This run uses the IHP SG13G2 PDK with a modified .lib file. The gates' delay, capacitance and power values were changed, so the results differ from those of the original IHP SG13G2. The other PDK files (.lef, .gds, wire RC) are unchanged.

<file path="src/rtl/dmem_arbiter.sv">
// Two-requester arbiter in front of a single-port data memory: IDLE -> ACCESS -> (RESP) -> IDLE.
// Define DMEM_ARB_ROUND_ROBIN_EN for round-robin tie-breaking; otherwise requester A has fixed priority.
module dmem_arbiter #(
  parameter int DATA_WIDTH  = 32,
  parameter int ADDR_WIDTH  = 32,
  parameter int DEPTH_WORDS = 8192
) (
  input  logic                  clk,
  input  logic                  reset,
  input  logic                  a_req,
  input  logic                  a_we,
  input  logic [ADDR_WIDTH-1:0] a_addr,
  input  logic [DATA_WIDTH-1:0] a_wdata,
  output logic                  a_gnt,
  output logic                  a_rvalid,
  output logic                  a_err,
  output logic [DATA_WIDTH-1:0] a_rdata,
  input  logic                  b_req,
  input  logic                  b_we,
  input  logic [ADDR_WIDTH-1:0] b_addr,
  input  logic [DATA_WIDTH-1:0] b_wdata,
  output logic                  b_gnt,
  output logic                  b_rvalid,
  output logic                  b_err,
  output logic [DATA_WIDTH-1:0] b_rdata,
  output logic [ADDR_WIDTH-1:0] mem_addr,
  output logic [DATA_WIDTH-1:0] mem_writeData,
  output logic                  mem_read,
  output logic                  mem_write,
  input  logic [DATA_WIDTH-1:0] mem_readData
);

  typedef enum logic [1:0] {S_IDLE, S_ACCESS, S_RESP} state_t;

  state_t                r_state, w_next;
  logic                  r_sel_b;
  logic                  r_we;
  logic [ADDR_WIDTH-1:0] r_addr;
  logic [DATA_WIDTH-1:0] r_wdata;
  logic [DATA_WIDTH-1:0] r_a_rdata, r_b_rdata;
  logic                  w_win_b;
  logic                  w_err;

`ifdef DMEM_ARB_ROUND_ROBIN_EN
  logic r_last_b;

  // On a tie the requester not served last wins; error grants also move the pointer.
  assign w_win_b = b_req & (~a_req | ~r_last_b);

  always_ff @(posedge clk or posedge reset) begin
    if (reset)                  r_last_b <= 1'b1;
    else if (r_state == S_ACCESS) r_last_b <= r_sel_b;
  end
`else
  assign w_win_b = b_req & ~a_req;
`endif

  assign w_err = (r_addr[1:0] != 2'b00) ||
                 ((r_addr >> 2) >= ADDR_WIDTH'(DEPTH_WORDS));

  always_ff @(posedge clk or posedge reset) begin
    if (reset) r_state <= S_IDLE;
    else       r_state <= w_next;
  end

  always_comb begin
    w_next = r_state;
    case (r_state)
      S_IDLE:   if (a_req | b_req) w_next = S_ACCESS;
      S_ACCESS: w_next = (r_we | w_err) ? S_IDLE : S_RESP;
      S_RESP:   w_next = S_IDLE;
      default:  w_next = S_IDLE;
    endcase
  end

  always_comb begin
    a_gnt         = 1'b0;
    b_gnt         = 1'b0;
    a_err         = 1'b0;
    b_err         = 1'b0;
    a_rvalid      = 1'b0;
    b_rvalid      = 1'b0;
    mem_addr      = '0;
    mem_writeData = '0;
    mem_read      = 1'b0;
    mem_write     = 1'b0;
    case (r_state)
      S_ACCESS: begin
        a_gnt         = ~r_sel_b;
        b_gnt         = r_sel_b;
        a_err         = w_err & ~r_sel_b;
        b_err         = w_err & r_sel_b;
        mem_addr      = r_addr;
        mem_writeData = r_wdata;
        mem_write     = r_we & ~w_err;
        mem_read      = ~r_we & ~w_err;
      end
      S_RESP: begin
        a_rvalid = ~r_sel_b;
        b_rvalid = r_sel_b;
      end
      default: ;
    endcase
  end

  // Request fields are latched at arbitration so requesters may drop req once granted.
  always_ff @(posedge clk or posedge reset) begin
    if (reset) begin
      r_sel_b   <= 1'b0;
      r_we      <= 1'b0;
      r_addr    <= '0;
      r_wdata   <= '0;
      r_a_rdata <= '0;
      r_b_rdata <= '0;
    end else begin
      if (r_state == S_IDLE && (a_req | b_req)) begin
        r_sel_b <= w_win_b;
        r_we    <= w_win_b ? b_we    : a_we;
        r_addr  <= w_win_b ? b_addr  : a_addr;
        r_wdata <= w_win_b ? b_wdata : a_wdata;
      end
      if (r_state == S_ACCESS && !r_we && !w_err) begin
        if (r_sel_b) r_b_rdata <= mem_readData;
        else         r_a_rdata <= mem_readData;
      end
    end
  end

  assign a_rdata = r_a_rdata;
  assign b_rdata = r_b_rdata;

endmodule
</file>
<file path="config.mk">
export PLATFORM = ihp-sg13g2
export DESIGN_NAME = dmem_arbiter
export DESIGN_NICKNAME = d
export VERILOG_FILES = /design/src/rtl/dmem_arbiter.sv
export SDC_FILE = /design/constraint.sdc
export NUM_CORES = 1
export LEC_CHECK = 0
export ABC_AREA = 1
export BUFFER_PORTS_ARGS = -buffer_cell sg13g2_buf_2
export CAP_MARGIN = 20
export CORE_ASPECT_RATIO = 1.25
export CORE_MARGIN = 20
export CORE_UTILIZATION = 30
export CTS_BUF_LIST = sg13g2_buf_2 sg13g2_buf_4 sg13g2_buf_8
export DETAILED_ROUTE_END_ITERATION = 6
export GPL_TIMING_DRIVEN = 0
export LIB_FILES = /design/modified/sg13g2_stdcell_typ_1p20V_25C.lib
export PLACE_DENSITY = 0.59
export RECOVER_POWER = 100
export SLEW_MARGIN = 20
export SYNTH_ARGS = -nofsm -noshare
export SYNTH_HDL_FRONTEND = slang
export SYNTH_SLANG_ARGS = --single-unit
</file>
<file path="constraint.sdc">
create_clock -name clk -period 5.91 [get_ports clk]
set_input_delay 0.8865 -clock clk [delete_from_list [all_inputs] [get_ports clk]]
set_output_delay 0.8865 -clock clk [all_outputs]
set_load 0.02 [all_outputs]
</file>
<file path="ihp-sg13g2_excerpts/config.mk">
# From ihp-sg13g2/config.mk (excerpt)
# A value set with ?= is a default, which the design's own settings replace.
export DONT_USE_CELLS += \
sg13g2_lgcp_1 \
sg13g2_sighold \
sg13g2_slgcp_1 \
sg13g2_dfrbp_2
export MIN_ROUTING_LAYER    ?= Metal2
export MAX_ROUTING_LAYER    ?= Metal5
</file>
<file path="ihp-sg13g2_excerpts/tech.lef">
# From ihp-sg13g2/lef/sg13g2_tech.lef (excerpt)
LAYER Metal1
  TYPE ROUTING ;
  DIRECTION HORIZONTAL ;
  PITCH 0.42 ;
  WIDTH 0.16 ;
END Metal1
LAYER Metal2
  TYPE ROUTING ;
  DIRECTION VERTICAL ;
  PITCH 0.48 ;
  WIDTH 0.20 ;
END Metal2
LAYER Metal3
  TYPE ROUTING ;
  DIRECTION HORIZONTAL ;
  PITCH 0.42 ;
  WIDTH 0.20 ;
END Metal3
LAYER Metal4
  TYPE ROUTING ;
  DIRECTION VERTICAL ;
  PITCH 0.48 ;
  WIDTH 0.20 ;
END Metal4
LAYER Metal5
  TYPE ROUTING ;
  DIRECTION HORIZONTAL ;
  PITCH 0.42 ;
  WIDTH 0.20 ;
END Metal5
# From ihp-sg13g2/lef/sg13g2_stdcell.lef (excerpt)
SITE CoreSite
  CLASS CORE ;
  SIZE 0.48 BY 3.78 ;
END CoreSite
</file>
<file path="ihp-sg13g2_excerpts/setRC.tcl">
# From ihp-sg13g2/setRC.tcl (excerpt)
# Resistance in kohm and capacitance in pF, per um of wire. Final timing uses extracted values instead.
set_layer_rc -layer Metal2 -resistance 2.53519E-03 -capacitance 1.69121E-04
set_layer_rc -layer Metal3 -resistance 1.54329E-03 -capacitance 1.82832E-04
set_layer_rc -layer Metal4 -resistance 6.31424E-04 -capacitance 1.66454E-04
set_layer_rc -layer Metal5 -resistance 6.84051E-04 -capacitance 8.57431E-05
set_wire_rc -signal -resistance 2.07259E-03 -capacitance 1.73072E-04
set_wire_rc -clock -resistance 2.48603E-03 -capacitance 1.44812E-04
</file>
<file path="ihp-sg13g2_excerpts/modified/cells.lib">
/* modified .lib: these are not the original PDK's values */
/* Excerpt of the modified library that the flow read. It holds, for a selection of cell families,
   the type with the most instances after synthesis of run 1. Some cells of the worst setup path
   after layout of run 1 are included. Some of that path's arcs have their delay table, with only
   the index points near the path's slews and loads. The other tables are samples, cut to their
   first index points. Everything else is left out. */
/* /design/modified/sg13g2_stdcell_typ_1p20V_25C.lib (modified) */
library (sg13g2_stdcell_typ_1p20V_25C) {
  delay_model : table_lookup;
  capacitive_load_unit (1,pf);
  leakage_power_unit : "1pW";
  time_unit : "1ns";
  voltage_unit : "1V";
  nom_voltage : 1.2;
  power_lut_template (POWER_7x7ds1) {
    variable_1 : input_transition_time;
    variable_2 : total_output_net_capacitance;
  }
  lu_table_template (TIMING_DELAY_7x7ds1) {
    variable_1 : input_net_transition;
    variable_2 : total_output_net_capacitance;
  }
  power_lut_template (passive_POWER_7x1ds1) {
    variable_1 : input_transition_time;
  }
  cell (sg13g2_a22oi_1) {
    area : 10.8486;
    cell_leakage_power : 237.459;
    pin (Y) {
      direction : "output";
      function : "!((A1*A2)+(B1*B2))";
      max_capacitance : 0.3;
      timing () {
        related_pin : "A1";
        timing_sense : negative_unate;
        timing_type : combinational;
        cell_rise (TIMING_DELAY_7x7ds1) {
          index_1 ("0.0186, 0.0966");
          index_2 ("0.001, 0.0234, 0.039");
          values ( \
            "0.0903058, 0.309868, 0.460487", \
            "0.136987, 0.36549, 0.516731" \
          );
        }
      }
    }
    pin (A1) {
      direction : "input";
      capacitance : 0.00270014;
    }
    pin (A2) {
      direction : "input";
      capacitance : 0.00269325;
    }
    pin (B1) {
      direction : "input";
      capacitance : 0.00264295;
    }
    pin (B2) {
      direction : "input";
      capacitance : 0.00262339;
    }
  }
  cell (sg13g2_and3_1) {
    area : 12.7008;
    cell_leakage_power : 269.858;
    pin (X) {
      direction : "output";
      function : "(A*B*C)";
      max_capacitance : 0.3;
      timing () {
        related_pin : "A";
        timing_sense : positive_unate;
        timing_type : combinational;
        cell_rise (TIMING_DELAY_7x7ds1) {
          index_1 ("0.0186, 0.0966");
          index_2 ("0.001, 0.0234");
          values ( \
            "0.14474, 0.266468", \
            "0.195937, 0.318487" \
          );
        }
      }
    }
    pin (A) {
      direction : "input";
      capacitance : 0.00251036;
    }
    pin (B) {
      direction : "input";
      capacitance : 0.00248927;
    }
    pin (C) {
      direction : "input";
      capacitance : 0.00249726;
    }
  }
  cell (sg13g2_buf_1) {
    area : 7.2576;
    cell_leakage_power : 212.912;
    pin (X) {
      direction : "output";
      function : "A";
      max_capacitance : 0.3;
      timing () {
        related_pin : "A";
        timing_sense : positive_unate;
        timing_type : combinational;
        cell_rise (TIMING_DELAY_7x7ds1) {
          index_1 ("0.0186, 0.0966, 0.174, 0.3294");
          index_2 ("0.001, 0.0234, 0.039, 0.0648");
          values ( \
            "0.053677, 0.12454, 0.171602, 0.249285", \
            "0.0896122, 0.161166, 0.208305, 0.285865", \
            "0.112091, 0.184441, 0.23149, 0.309181", \
            "0.143541, 0.21892, 0.265881, 0.343221" \
          );
        }
      }
    }
    pin (A) {
      direction : "input";
      capacitance : 0.00255763;
    }
  }
  cell (sg13g2_dfrbpq_1) {
    area : 48.9888;
    cell_leakage_power : 1041.45;
    pin (Q) {
      direction : "output";
      function : "IQ";
      max_capacitance : 0.3;
      timing () {
        related_pin : "CLK";
        timing_sense : non_unate;
        timing_type : rising_edge;
        cell_rise (TIMING_DELAY_7x7ds1) {
          index_1 ("0.0186, 0.0966, 0.174");
          index_2 ("0.001, 0.0234");
          values ( \
            "0.14537, 0.206047", \
            "0.180311, 0.241523", \
            "0.204183, 0.265283" \
          );
        }
      }
    }
    pin (CLK) {
      direction : "input";
      capacitance : 0.00227114;
      internal_power () {
        rise_power (passive_POWER_7x1ds1) {
          index_1 ("0.0186, 0.0966, 0.174");
          values ( \
            "0.00695948, 0.00671611, 0.00673275" \
          );
        }
      }
    }
    pin (D) {
      direction : "input";
      capacitance : 0.00116409;
    }
    pin (RESET_B) {
      direction : "input";
      capacitance : 0.00417106;
    }
    ff (IQ,IQN) {
      clear : "RESET_B'";
      clocked_on : "CLK";
      next_state : "D";
    }
  }
  cell (sg13g2_inv_1) {
    area : 5.4432;
    cell_leakage_power : 71.8236;
    pin (Y) {
      direction : "output";
      function : "!(A)";
      max_capacitance : 0.3;
      timing () {
        related_pin : "A";
        timing_sense : negative_unate;
        timing_type : combinational;
        cell_rise (TIMING_DELAY_7x7ds1) {
          index_1 ("0.0186, 0.0966");
          index_2 ("0.001, 0.0234");
          values ( \
            "0.0238551, 0.0984804", \
            "0.0462067, 0.14776" \
          );
        }
        cell_fall (TIMING_DELAY_7x7ds1) {
          index_1 ("0.0186, 0.0966, 0.174");
          index_2 ("0.001, 0.0234");
          values ( \
            "0.0230652, 0.0836919", \
            "0.0460337, 0.136706", \
            "0.0584719, 0.176198" \
          );
        }
      }
      internal_power () {
        related_pin : "A";
        rise_power (POWER_7x7ds1) {
          index_1 ("0.0186, 0.0966, 0.174");
          index_2 ("0.001, 0.0234");
          values ( \
            "0.00168539, 0.00216731", \
            "0.00168489, 0.00189904", \
            "0.00188855, 0.00183722" \
          );
        }
      }
    }
    pin (A) {
      direction : "input";
      capacitance : 0.00220794;
    }
  }
  cell (sg13g2_nand2_1) {
    area : 7.2576;
    cell_leakage_power : 117.806;
    pin (Y) {
      direction : "output";
      function : "!(A*B)";
      max_capacitance : 0.3;
      timing () {
        related_pin : "A";
        timing_sense : negative_unate;
        timing_type : combinational;
        cell_fall (TIMING_DELAY_7x7ds1) {
          index_1 ("0.174, 0.3294, 0.6408");
          index_2 ("0.001, 0.0234, 0.039");
          values ( \
            "0.0670882, 0.205222, 0.275594", \
            "0.0850007, 0.262298, 0.344854", \
            "0.110403, 0.346519, 0.451855" \
          );
        }
      }
      internal_power () {
        related_pin : "B";
        rise_power (POWER_7x7ds1) {
          index_1 ("0.0186, 0.0966, 0.174");
          index_2 ("0.001, 0.0234");
          values ( \
            "0.00203324, 0.00218702", \
            "0.00187423, 0.00204513", \
            "0.00199549, 0.00198085" \
          );
        }
      }
    }
    pin (A) {
      direction : "input";
      capacitance : 0.00294365;
    }
    pin (B) {
      direction : "input";
      capacitance : 0.00303768;
    }
  }
  cell (sg13g2_nor2_1) {
    area : 7.2576;
    pin (Y) {
      direction : "output";
      function : "!(A+B)";
      max_capacitance : 0.3;
      timing () {
        related_pin : "B";
        timing_sense : negative_unate;
        timing_type : combinational;
        cell_rise (TIMING_DELAY_7x7ds1) {
          index_1 ("0.0186, 0.0966");
          index_2 ("0.001, 0.0234");
          values ( \
            "0.0482034, 0.228322", \
            "0.0793129, 0.276336" \
          );
        }
      }
    }
    pin (A) {
      direction : "input";
      capacitance : 0.00234132;
    }
    pin (B) {
      direction : "input";
      capacitance : 0.00224768;
    }
  }
  cell (sg13g2_nor2_2) {
    area : 10.8864;
    cell_leakage_power : 280.305;
    pin (Y) {
      direction : "output";
      function : "!(A+B)";
      max_capacitance : 0.3;
    }
    pin (A) {
      direction : "input";
      capacitance : 0.00446856;
    }
    pin (B) {
      direction : "input";
      capacitance : 0.00431533;
    }
  }
  cell (sg13g2_o21ai_1) {
    area : 9.072;
    cell_leakage_power : 277.342;
    pin (Y) {
      direction : "output";
      function : "!((A1+A2)*B1)";
      max_capacitance : 0.3;
      timing () {
        related_pin : "A1";
        timing_sense : negative_unate;
        timing_type : combinational;
        cell_rise (TIMING_DELAY_7x7ds1) {
          index_1 ("0.0186, 0.0966, 0.174");
          index_2 ("0.001, 0.0234, 0.039");
          values ( \
            "0.098257, 0.328732, 0.486546", \
            "0.140162, 0.376367, 0.534598", \
            "0.167409, 0.417135, 0.575945" \
          );
        }
      }
    }
    pin (A1) {
      direction : "input";
      capacitance : 0.00350641;
    }
    pin (A2) {
      direction : "input";
      capacitance : 0.00347422;
    }
    pin (B1) {
      direction : "input";
      capacitance : 0.00333802;
    }
  }
}
</file>
# results with the modified .lib
# --- After elaboration in Yosys (flattened, before gate mapping) ---
# Cells that the tools add are included.
op_classes:
  magnitude_cmp: 1
  mux: 16
  n_bitwise: 11
  reduce_logical: 10
  eq_ne: 3
op_table:
  columns: ["op", "count"]
  rows:
  - ["2-to-1 mux 32 bit", 4]
  - [">= comparator 30 x 14 -> 1 bit (second input constant)", 1]
  - ["2-to-1 mux 1 bit", 9]
  - ["AND 1 bit", 5]
  - ["2-to-1 mux 2 bit", 2]
  - ["NOT 1 bit", 4]
  - ["one-hot mux 2 bit (2 select lines)", 1]
  - ["AND reduction 2 bit", 2]
  - ["logical AND 1 bit", 3]
  - ["equality test 2 x 1 -> 1 bit (second input constant)", 1]
  - ["equality test 2 bit (second input constant)", 1]
  - ["zero test 1 bit", 2]
  - ["zero test 2 bit", 1]
  - ["inequality test 2 bit (second input constant)", 1]
  - ["OR 1 bit", 2]
  - ["nonzero test 2 bit", 1]
  - ["logical OR 1 bit", 1]
word_totals:
  elab_cells: 48
  regBits: 132
  inputBits: 166

# --- Logic depth before layout (Yosys ltp) ---
# Gate-level depths: netlist of run 1.
depth:
  depth_word: 5
  mapped_depth: 12
  ltp_nobuf: 8

# --- Least setup slack after synthesis of run 1 ---
# Ideal clock, no wire load.
synth_path:
  kind: "reg-to-output"
  startpoint: "register r_we"
  endpoint: "output port mem_write"
  path_stages_with_launch: 5
  slack_ps: 4117
  required_time_ps: 5023
  arrival_time_ps: 907
  cell_sequence: "dfrbpq_1 inv_1 buf_1 buf_1 nor3_1"
synth_via:
  elab_chain_len: 2
synth_lines:
  columns: ["element", "line", "text"]
  rows:
  - ["start: declaration", "37", "logic r_we;"]
  - ["start signal: assignment", "118", "r_we <= w_win_b ? b_we : a_we;"]
  - ["AND 1 bit", "95", "mem_write = r_we & ~w_err;"]
  - ["2-to-1 mux 1 bit", "87", "case (r_state)"]
  - ["end: declaration", "29", "output logic mem_write,"]
# No other way between the ends.

# --- Worst setup path after layout of run 1 ---
layout_path:
  startpoint: "register r_state[0]"
  endpoint: "output port mem_addr[1]"
layout_via:
  elab_chain_len: 2
layout_lines:
  columns: ["element", "line", "text"]
  rows:
  - ["start: declaration", "35", "state_t r_state, w_next;"]
  - ["start signal: assignment", "63", "else r_state <= w_next;"]
  - ["equality test 2 x 1 -> 1 bit", "87", null]
  - ["2-to-1 mux 32 bit", "87", null]
  - ["end: declaration", "26", "output logic [ADDR_WIDTH-1:0] mem_addr,"]
# No other way between the ends.

# --- The excerpt's cells in the synthesized netlist of run 1 ---
synth_cell_usage:
  columns: ["lib_cell", "count", "total_area_um2"]
  rows:
  - ["nand2_1", 266, 1930.5]
  - ["inv_1", 139, 756.6]
  - ["dfrbpq_1", 132, 6466.5]
  - ["a22oi_1", 65, 705.2]
  - ["buf_1", 47, 341.1]
  - ["nor2_2", 9, 98.0]
  - ["nor2_1", 4, 29.0]
  - ["o21ai_1", 2, 18.1]
  - ["and3_1", 1, 12.7]
  - ["types not in the excerpt (9)", 160, 1779.9]
  - ["all cells", 825, 12137.7]

# --- Cell delays on the worst setup path of the routed design of run 1 ---
# Extracted parasitics: loads include the wires, and delays are computed at the effective capacitance, not at the whole load.
layout_path_start:
  kind: "reg-to-output"
  launch_clk_at_ns: 0.3364
layout_arcs:
  columns: ["lib_cell", "arc", "edges", "wire_delay_in_ns", "input_slew_ns", "fanout", "load_cap_pF", "cell_delay_ns", "out_arrival_ns"]
  rows:
  - ["dfrbpq_1", "CLK -> Q", "rise -> rise", 0.0000, 0.0237, 2, 0.0059, 0.1610, 0.4974]
  - ["inv_1", "A -> Y", "rise -> fall", 0.0000, 0.0324, 3, 0.0097, 0.0528, 0.5502]
  - ["nor2_1", "B -> Y", "fall -> rise", 0.0001, 0.0435, 4, 0.0168, 0.1887, 0.7389]
  - ["buf_1", "A -> X", "rise -> rise", 0.0002, 0.2089, 3, 0.0229, 0.1904, 0.9295]
  - ["buf_1", "A -> X", "rise -> rise", 0.0004, 0.1096, 8, 0.0548, 0.2588, 1.1887]
  - ["buf_1", "A -> X", "rise -> rise", 0.0013, 0.2459, 3, 0.0184, 0.1838, 1.3738]
  - ["buf_1", "A -> X", "rise -> rise", 0.0000, 0.0926, 8, 0.0444, 0.2222, 1.5960]
  - ["nand2_1", "A -> Y", "rise -> fall", 0.0001, 0.2008, 1, 0.0038, 0.0882, 1.6844]
  - ["inv_1", "A -> Y", "fall -> rise", 0.0000, 0.0647, 1, 0.0113, 0.0786, 1.7630]
  - ["buf_1", "A -> X", "rise -> rise", 0.0002, 0.0696, 1, 0.0247, 0.1522, 1.9155]
layout_capture:
  arrival_time_ns: 1.9159
  required_time_ns: 5.0235
  slack_ns: 3.1076

# results with the modified .lib
==> results of run 1 <==
## kinds of logic after synthesis
logic type,share of synthesized area
flops,0.533
compound gates,0.108
simple gates,0.236
buf+inv,0.123
## metal layers
metal   GRT usage  vias to the layer above  wire length (µm)  share of wire
Metal3      0.152                      122             18900           0.48
Metal2      0.215                     3341             20000           0.50
Metal1          -                     3642                 -              -
Metal5          0                        -                 0              0
Metal4   0.000382                        0               776          0.020
## worst max-delay path, delay by kind of cell, from the launching register on
family                 cells  cell delay, ns
buffers and inverters      7            1.13
DFF                        1            0.16
and+or+nand+nor            2            0.28
## report_power, final
group	switching, µW	total [µW]	internal [µW]
logic	225	338	113
registers	30.1	812	781
clock network	303	804	498
## area by class of cell
class                   instances  area (µm²)  share of cell area
flip-flops and latches        132        6470               0.397
inverters                     139         757              0.0465
multi-input cells             486        4180               0.257
clock inverters                 4        21.8             0.00134
plain buffers                  68         591              0.0363
clock buffers                  49        1160              0.0710
repair buffers                387        3100               0.191
## metrics by stage
stage	power, µW	setup WS, ns
6_report	1950	3.11
5_1_grt	2050	2.83
4_1_cts	1980	3.02
3_5_place_dp	1170	3.36
3_3_place_gp	1150	1.42
2_1_floorplan	998	2.71
## synth_stat cells
library cell | n | area [µm²]
nand2b_1 | 1 | 9.07
nand3_1 | 4 | 36.3
buf_8 | 13 | 307
inv_1 | 139 | 757
a22oi_1 | 65 | 705
nand2_1 | 266 | 1930
buf_1 | 47 | 341
buf_2 | 5 | 45.4
buf_4 | 3 | 43.5
o21ai_1 | 2 | 18.1
nor2b_2 | 2 | 25.4
nand4_1 | 64 | 697
a21oi_1 | 65 | 590
dfrbpq_1 | 132 | 6470
nor2_1 | 4 | 29.0
and3_1 | 1 | 12.7
nor3_1 | 3 | 27.2
nor2_2 | 9 | 98.0
## sequential cells by signal, indices dropped and copies added, names as in the netlist
register  cells
r_wdata      32
r_sel_b       1
r_we          1
a_rdata      32
r_addr       32
b_rdata      32
r_state       2
## final timing paths
path,to,slack (ns),cells past startpoint
max,mem_addr[1],3.11,9
min,b_rdata[11]$_DFFE_PP0P_,0.27,2
max reg2reg,b_rdata[20]$_DFFE_PP0P_,3.60,13
min reg2reg,b_rdata[11]$_DFFE_PP0P_,0.27,2
max in group asynchronous,r_wdata[11]$_DFFE_PP0P_,4.11,6
min in group asynchronous,b_rdata[2]$_DFFE_PP0P_,1.00,3
==> metrics list, run 1 <==
* DIE AREA: 58300 µm²
- Overflow left after global routing: 0
* Worst hold path type: register to register
- The worst hold path begins at b_rdata[11]$_DFFE_PP0P_.
- Number of filler cells placed in the layout: 2613
- Length of the first detailed-routing pass in iterations: 5
- Yosys cell types: 18
* Leading cell type in the layout, fill and taps excluded: buf_1
- At the worst endpoint, the arrival time is 1.92 ns.
- CTS placed an instance of buf_8 at the clock tree root.
* Setup CP Type: register to output pin
- The worst register-to-register path begins at r_addr[19]$_DFFE_PP0P_.
- Number of max-capacitance violations reported: 0
- Max incr delay on CP: 0.26 ns
* Post-route core utilization: 0.413
- The run finished, with violations left.
- Measured slew at the worst slew-check pin: 0.259 ns
* Clock-pin transition on the worst setup and hold timing paths: 0.02 ns
- The final number of hold-violating endpoints was 0.
- The flow inserted 0 tap cells.
* Post-CTS setup-driven buffer insertion count: 0
* Sequential cell area fraction in the yosys report: 0.533
* Layout cell share with drive strength beyond 1: 0.180
* Final clock skew: 0.0120 ns
* Number of endpoints failing setup at the final stage: 0
* Cell breakdown of the critical path: inv_1 -> nor2_1 -> buf_1 -> buf_1 -> buf_1 -> buf_1 -> nand2_1 -> inv_1 -> buf_1
- For this design the ratio of total power to cell area is 120 nW/µm².
* Number of global-route vias before repair: 7488
- Tracing the worst setup path back leads to its startpoint at r_state[0]$_DFFE_PP0P_.
* Most Frequent Cell on Critical Path: buf_1
* Startpoint class of the critical path: register
- Final routed wire length divided by cell count: 31.4 µm
* Clock period minus worst slack: 2.80 ns
* Remaining design rule violation count: 0
- Number of nets in the synthesized netlist: 991
* Post-route cell area: 16300 µm²
- After the first detailed-routing iteration, the DRC count stood at 301.
- Routability-driven placement finished with a final weighted congestion of 0.612.
- Antenna violations before repair: 0
- Maximum clock frequency: 357 MHz
- The clock passes through at most 3 buffers.
- Register bit total from synthesis: 132
- TritonCTS built the clock tree.
- Core footprint: 39400 µm²
- Die X-Extent: 220 µm
* Core Rows: 58
- In the global route stage, overall resource usage came out at 0.0902.
- Area growth syn-to-layout: 34.0%
- The die is 265 µm tall.
* Total number of nets in the final design: 1429
* Critical-path cell with the highest stage delay: buf_1
* Total count of max-transition violations in the final report: 0
- Number of antenna cells inserted: 0
* Critical path peak fanout: 8
- For this block, the via count after detailed routing is 7105.
- Starting Density: 0.308
- Hold bufs inserted after CTS: 0
- The cell area that synthesis handed to floorplanning was 12100 µm².
* Placed wire-length estimate: 32.5 mm
- Setup repair after global routing left no endpoint under its margin.
- Pin placement for this block handled 302 I/O pins.
* Average via count per standard cell: 5.62
* Placed inst area: 15500 µm²
- Category of the worst setup path capture point: output pin
- The count of cells in the finished layout, fillers not included, comes to 1265.
- Resize count post-CTS: 0
- Htree depth: 5
- The number of max-fanout violations in the final report came to 1.
- Setup_tns: 0 ns
- Top library cells by usage in the layout, fill and taps aside: 285 x buf_1, 266 x nand2_1, 163 x buf_2
* Critical path required time: 5.02 ns
* Worst slack on hold paths: 0.267 ns
- Final cycle utilization of the critical path: 0.474
* Mean area per synthesized cell: 14.7 µm²
- Synthesis produced 825 cells.
- Num CTS Buffers: 49
- The worst-case IR drop observed on VDD is 3.46 mV.
- Clock insertion delay at the later pin of the skew report: 0.35 ns
- Placed Instances: 1212
- The first global-routing pass estimated 57.2 mm of wire.
- Port buffer count: 301
- Entering global routing, the biggest net connects 17 pins.
* Violations in the final reports: max-fanout violations
* Yosys synthesis warning count: 1
* Leakage Power: 3.14 µW
- Once detail routing completed, the nets flagged for antenna violations numbered 0.
- Normalized max-slew margin: 0.897
- Clk sinks: 132
* Sum of routed wire length over all layers: 39.7 mm
No activity file was read; power rests on OpenSTA's default activity.
==> inputs of run 2 (changes only) <==
ABC_AREA = 0   (was 1)
PLACE_DENSITY = 0.62   (was 0.59)
clock period = 2.35 ns   (was 5.91 ns; I/O delays follow)
# results with the modified .lib
==> metrics list, run 2 <==
- Status: finished, violations left
* Final cycle utilization of the critical path: 0.923
- Measured slew at the worst slew-check pin: 0.308 ns
- Wire segments on Metal4 add up to 292 µm in the final route.
* Most used standard cell by instance count after synthesis: dfrbpq_1
* Starting Density: 0.309
- By count the netlist is led by 132 x dfrbpq_1, 130 x a21oi_1, 71 x nor2b_1.
- Sequential cell area fraction in the yosys report: 0.570
- Relative to the synthesized area, the layout overhead comes to 35.3%.
- Number of nets in the synthesized netlist: 763
- The via count of the first global-routing pass was 6172.
* Sum of routed wire length over all layers: 33.6 mm
- Power spread over the standard cell area amounts to 318 nW/µm².
- After synthesis the cells add up to 11300 µm².
* Yosys cell types: 21
- In this run the worst path has a maximum fanout of 8.
- Final Hold Vio Count: 0
- Each instance of the synthesized netlist takes up on average 19.0 µm².
* Overflow left after global routing: 0
* Leading area contributor after synthesis: dfrbpq_1
- Antenna violations before repair: 0
- The floorplan step defined a die boundary enclosing 55100 µm².
- Cell count after synthesis: 597
- The congestion estimate from routability-driven global placement came to 0.590.
- In the layout the commonest cells are 227 x buf_1, 180 x buf_2, 132 x dfrbpq_1.
* Largest net degree at the start of global routing: 17
- The synthesized design contains 132 register bits.
* Worst hold path type: input pin to register
- Area fraction of the dominant cell type after synthesis: 0.570
- Die X-Extent: 214 µm
- Buffers added to address setup during post-CTS repair amount to 0.
- Initial DRC count: 268
- In this run the most critical hold path is launched from a_req.
- CTS Root Buffer Type: buf_8
- Number of endpoints failing setup at the final stage: 0
- The worst-case IR drop observed on VDD is 3.26 mV.
- Via count: 5537
- The worst register-to-register path begins at r_addr[21]$_DFFE_PP0P_.
- Metal3 Routed Length: 15.7 mm
- Buffer levels on the longest clock path: 3
- Clock-pin slew was measured on the worst setup and hold paths at 0.03 ns.
- Leading cell type in the layout, fill and taps excluded: buf_1
- Vertical die dimension: 257 µm
- TritonCTS built the clock tree.
- The net count of the finished layout is 1179.
- The final reports fail on max-fanout violations.
- Number of tapcells: 0
- Clock period minus worst slack: 2.17 ns
* Maximum clock frequency: 461 MHz
- Startpoint class of the critical path: register
- Worst setup startpoint: r_addr[21]$_DFFE_PP0P_
- The floorplan step defined a core boundary enclosing 36800 µm².
* Arrival time at the worst endpoint: 2.39 ns
* Clock network fraction of design power: 0.407
- Final clock skew: 0.00658 ns
- Ranking of synthesized cells by area: dfrbpq_1 57%, a21oi_1 10%, mux2_1 9.9%
- Leakage Power: 2.97 µW
* Core Rows: 56
- In the final layout, the share of cells above drive strength 1 is 0.234.
- Internal power comes to 3610 µW.
- Number of nets still failing antenna checks after routing: 0
* Setup_tns: 0 ns
- Across every metal layer, demand over resource in global routing totals 0.0813.
* # IOs: 302
- Relative contribution of combinational cells to total power: 0.151
- Setup CP Type: register to register
* Yosys synthesis warning count: 1
- Buffers inserted during clock tree synthesis total 49.
* Average via count per standard cell: 5.46
- The first global-routing pass estimated 48.3 mm of wire.
- Port buffer count: 301
- For the worst setup path, the data required time is 2.57 ns.
- Of the total power, the share spent switching nets is 0.261.
* Setup repair after global routing missed its margin: no
* Sequential power share: 0.442
- Summing internal, switching and leakage power gives 4880 µW.
- The most used flip-flop cell after synthesis is dfrbpq_1.
- The detailed router put a total of 17.6 mm of wire on Metal2.
- The total count of max-transition violations in the final report came to 0.
- Counting every sink on the clock net gives 132.
* Clock insertion delay at the later pin of the skew report: 0.34 ns
* Htree depth: 5
- Measured against its own limit, the worst slew margin works out to 0.877.
- Number of max-capacitance violations reported: 0
- The pre-antenna-repair detailed-routing pass consisted of 4 iterations.
- The analysis attributes to net switching a power of 1270 µW.
- Dividing the detail-routed wire length by the instance count gives 33.1 µm.
- In the routed design, unresolved DRC markers number 0.
- STA classifies the critical path endpoint as a register.
- Number of antenna cells inserted: 0
* Hold bufs inserted after CTS: 0
* Placed wire-length estimate: 27.8 mm
- The number of max-fanout violations in the final report was 1.
[run 2: cell types whose count changed in the layout (fill, tap and decap cells not counted), sizes merged, moves of 64 or more]
cell / previous run / this run
a21oi: 65 / 130
inv: 143 / 6
and2: 0 / 66
a22oi: 65 / 1
nor2b: 2 / 71
mux2: 0 / 64
nand2: 266 / 2
nand4: 64 / 0
[run 2: repair_timing]
action | CTS | global route
resized for setup | 1 | 2
setup endpoints to repair | 36 | 17
pin swaps | 0 | 0
[run 2: final cells by class]
type                            count  area (µm²)
Buffer                             46         426
Clock buffer                       49        1160
Clock inverter                      4        21.8
Fill cell                        2339       21400
Inverter                            2        10.9
Multi-Input combinational cell    417        4300
Sequential cell                   132        6470
Timing Repair Buffer              365        2970
[run 2: power by group through the flow]
stage	sequential, µW	combinational (µW)	clock [µW]
floorplan	2160	398	0
global placement	2170	740	0
detailed placement	2170	787	0
CTS	2160	790	2010
global route	2180	827	2120
finish	2160	739	1990
[run 2: routing by layer]
layer / part of all wire / track usage / vias to the layer above
Metal1: - / - / 2953
Metal2: 0.52 / 0.196 / 2552
Metal3: 0.47 / 0.134 / 32
Metal4: 0.0087 / 0.00121 / 0
Metal5: 0 / 0 / -
[run 2: cell families after synthesis]
| group | after synthesis | synth area share |
|---|---|---|
| AOI/OAI and AO/OA | 131 | 0.105 |
| buffers and inverters | 48 | 0.0502 |
| DFF | 132 | 0.570 |
| muxes | 64 | 0.103 |
| and+or+nand+nor | 222 | 0.172 |
[run 2: stage by stage]
| step | cells | setup slack, ns | hold slack [ns] | utilization | instance area, µm² |
|---|---|---|---|---|---|
| 2_1_floorplan | 597 | 0.717 | 0.307 | - | 11300 |
| 3_3_place_gp | 898 | 0.0601 | 0.318 | 0.383 | 14100 |
| 3_5_place_dp | 962 | 0.231 | 0.320 | 0.395 | 14500 |
| 4_1_cts | 1015 | 0.0574 | 0.190 | 0.427 | 15700 |
| 5_1_grt | 1015 | 0.0121 | 0.186 | 0.417 | 15400 |
| 6_report | 1015 | 0.181 | 0.212 | 0.417 | 15400 |
[run 2: worst paths after layout]
| path | slack (ns) | endpoint | depth (start not counted) |
|---|---|---|---|
| setup reg to reg | 0.18 | b_rdata[21]$_DFFE_PP0P_ | 7 |
| min in group asynchronous | 0.63 | r_wdata[31]$_DFFE_PP0P_ | 4 |
| hold reg to reg | 0.32 | a_rdata[10]$_DFFE_PP0P_ | 1 |
| hold / removal | 0.21 | r_sel_b$_DFFE_PP0P_ | 2 |
| max in group asynchronous | 1.11 | r_wdata[14]$_DFFE_PP0P_ | 6 |
| setup / recovery | 0.18 | b_rdata[21]$_DFFE_PP0P_ | 7 |
[run 2: worst max-delay path, stage by stage (launching register included)]
cell	delay [ns]
dfrbpq_1	0.17
nor4_2	0.21
nand3_1	0.28
nor4_1	0.22
buf_1	0.33
dlygate4sd2_1	0.33
buf_1	0.24
mux2_1	0.27
==> inputs of run 3 (changes only) <==
HOLD_SLACK_MARGIN = 0.05   (was unset)
SETUP_SLACK_MARGIN = 0.4   (was unset)
# results with the modified .lib
==> metrics list, run 3 (synthesized netlist as in run 2, its figures left out) <==
* Cell count of the worst reg-to-reg path: 9
- For this configuration, the core starts out at a cell density of 0.309.
* Hold endpoint: r_sel_b$_DFFE_PP0P_
- Cell depth of the worst min-delay path: 2
* Number of max-capacitance violations reported: 0
* Final clock skew: 0.00665 ns
- Row generation in the floorplan step produced 56 rows.
- DIE AREA: 55100 µm²
* DP Worst Slack: 0.231 ns
* Cell breakdown of the critical path: nor4_1 -> nand3_1 -> buf_1 -> buf_1 -> nor4_1 -> buf_8 -> buf_1 -> buf_1 -> mux2_1
- Startpoint class of the critical path: register
- Final cycle utilization of the critical path: 0.874
- Number of antenna cells inserted: 0
- Final Hold Vio Count: 0
- Data arrives at the worst endpoint at 2.28 ns.
- Worst slack on hold paths: 0.211 ns
* Leakage Power: 2.96 µW
- Setup_tns: 0 ns
- Number of filler cells placed in the layout: 2328
- For this run the aggregate overflow at the end of global routing stands at 0.
- Buffer levels on the longest clock path: 3
- Clk sinks: 132
- At the end of routability-driven placement, the weighted congestion stood at 0.590.
- Sum of routed wire length over all layers: 33.8 mm
- Number of global-route vias before repair: 6187
- At the pin with the least slew margin, the transition time is 0.328 ns.
* # IOs: 302
- The library cell used most frequently in the layout, excluding fill and tap cells, is buf_1.
- The first global-routing pass estimated 48.4 mm of wire.
- In this run the most critical hold path is launched from a_req.
* Critical path peak fanout: 8
- The H-tree generated during clock tree synthesis spans 5 levels.
- The die is 214 µm wide.
* Source of the worst register-to-register timing path: r_addr[21]$_DFFE_PP0P_
* CTS Root Buffer Type: buf_8
* Final routed wire length divided by cell count: 33.2 µm
- For the worst-skew pair, the clock arrives at the later sink with an insertion delay of 0.34 ns.
* Destination of the worst register-to-register timing path: b_rdata[21]$_DFFE_PP0P_
- Headroom to the max-slew limit came out at 0.869.
- Area growth syn-to-layout: 36.3%
- Flop-to-flop setup slack: 0.30 ns
* Pins over their fanout limit: 1
- The routed layout has 5576 vias.
- Detailed placement finished with a half-perimeter wire length of 27.8 mm.
* Number of tapcells: 0
* Status: finished, violations left
* Initial DRC count: 246
* Setup CP Type: register to register
* Num CTS Buffers: 49
- Clock-pin transition on the worst setup and hold timing paths: 0.03 ns
- Number of nets still failing antenna checks after routing: 0
- On the worst path, the slowest cell contributes a delay of 0.28 ns.
- The total area inside the core boundary comes to 36800 µm².
- Clock period minus worst slack: 2.05 ns
- In the routed layout, each cell is associated on average with a via count of 5.48.
* Number of endpoints failing setup at the final stage: 0
* Power per Cell Area: 317 nW/µm²
- Length of the first detailed-routing pass in iterations: 4
* Largest net degree at the start of global routing: 17
* Violations in the final reports: max-fanout violations
- The tightest min-delay check is of the input pin to register type.
- Once layout is complete, the utilization of the core stands at 0.421.
* Worst Setup Slack, final: 0.296 ns
- Category of the worst setup path capture point: register
* CTS tree: done
- Total number of nets in the final design: 1182
- Of the cells placed in the final design, the portion with a size suffix greater than 1 is 0.236.
- Critical-path cell with the highest stage delay: nor4_1
- Setup repair after global routing could not meet its margin everywhere.
* Highest ir drop seen on vdd: 3.26 mV
- Buffers inserted to repair hold after CTS numbered 0.
* Total count of max-transition violations in the final report: 0
- Port buffer count: 301
* Most Frequent Cell on Critical Path: buf_1
- Antenna violations before repair: 0
- Critical path required time: 2.57 ns
- Vertical die dimension: 257 µm
- Timing would allow up to 487 MHz.
* Top library cells by usage in the layout, fill and taps aside: 229 x buf_1, 175 x buf_2, 132 x dfrbpq_1
* Remaining design rule violation count: 0
- Overall Global Routing Usage: 0.0815
[run 3: cell count changes in the layout (fill, tap and decap cells not counted), sizes merged]
| cell | before | now |
|---|---|---|
| dlygate4sd2 | 1 | 0 |
| buf | 459 | 463 |
[run 3: layout make-up]
type                       instances  area, µm²  area share
buffer                            46        445      0.0287
sequential                       132       6470       0.418
timing repair buffer             368       3080       0.199
clock buffer                      49       1160      0.0747
clock inverter                     4       21.8     0.00141
inverter                           2       10.9    0.000704
multi-input combinational        417       4290       0.278
[run 3: worst max path at each step]
stage	startpoint	endpoint	slack, ns	depth (start not counted)
finish	r_addr[21]$_DFFE_PP0P_	b_rdata[21]$_DFFE_PP0P_	0.30	9
floorplan	reset	a_rdata[0]$_DFFE_PP0P_	0.72	1
global placement	reset	r_addr[19]$_DFFE_PP0P_	0.06	2
detailed placement	b_req	r_addr[27]$_DFFE_PP0P_	0.23	9
global route	r_state[0]$_DFFE_PP0P_	mem_writeData[17]	0.18	8
CTS	r_state[0]$_DFFE_PP0P_	mem_writeData[28]	0.39	8
[run 3: metrics by stage]
step           cell area, µm²  cells  power, µW
2_1_floorplan           11300    597       2560
3_3_place_gp            14100    898       2910
3_5_place_dp            14500    962       2960
4_1_cts                 15800   1017       4980
5_1_grt                 15500   1018       5140
6_report                15500   1018       4900
[run 3: layer usage]
metal | vias to the layer above | global-route usage | routed length, µm
Metal1 | 2955 | - | -
Metal2 | 2576 | 0.197 | 17900
Metal3 | 41 | 0.134 | 15700
Metal4 | 4 | 0.00121 | 188
Metal5 | - | 0 | 8
[run 3: power by group]
part	switching (µW)	internal, µW	total [µW]
Combinational	461	297	758
Sequential	84.1	2070	2160
Clock	736	1250	1990
[run 3: worst max-delay path, delay by kind of cell, from the launching register on]
family,cells,cell delay [ns]
buffers and inverters,5,0.82
and+or+nand+nor,3,0.68
muxes,1,0.27
DFF,1,0.17
[run 3: timing repair]
item | 4_1_cts | 5_1_grt
resized for setup | 19 | 7
pin swaps | 1 | 2
endpoints found under the setup margin | 55 | 48
setup buffers | 2 | 1
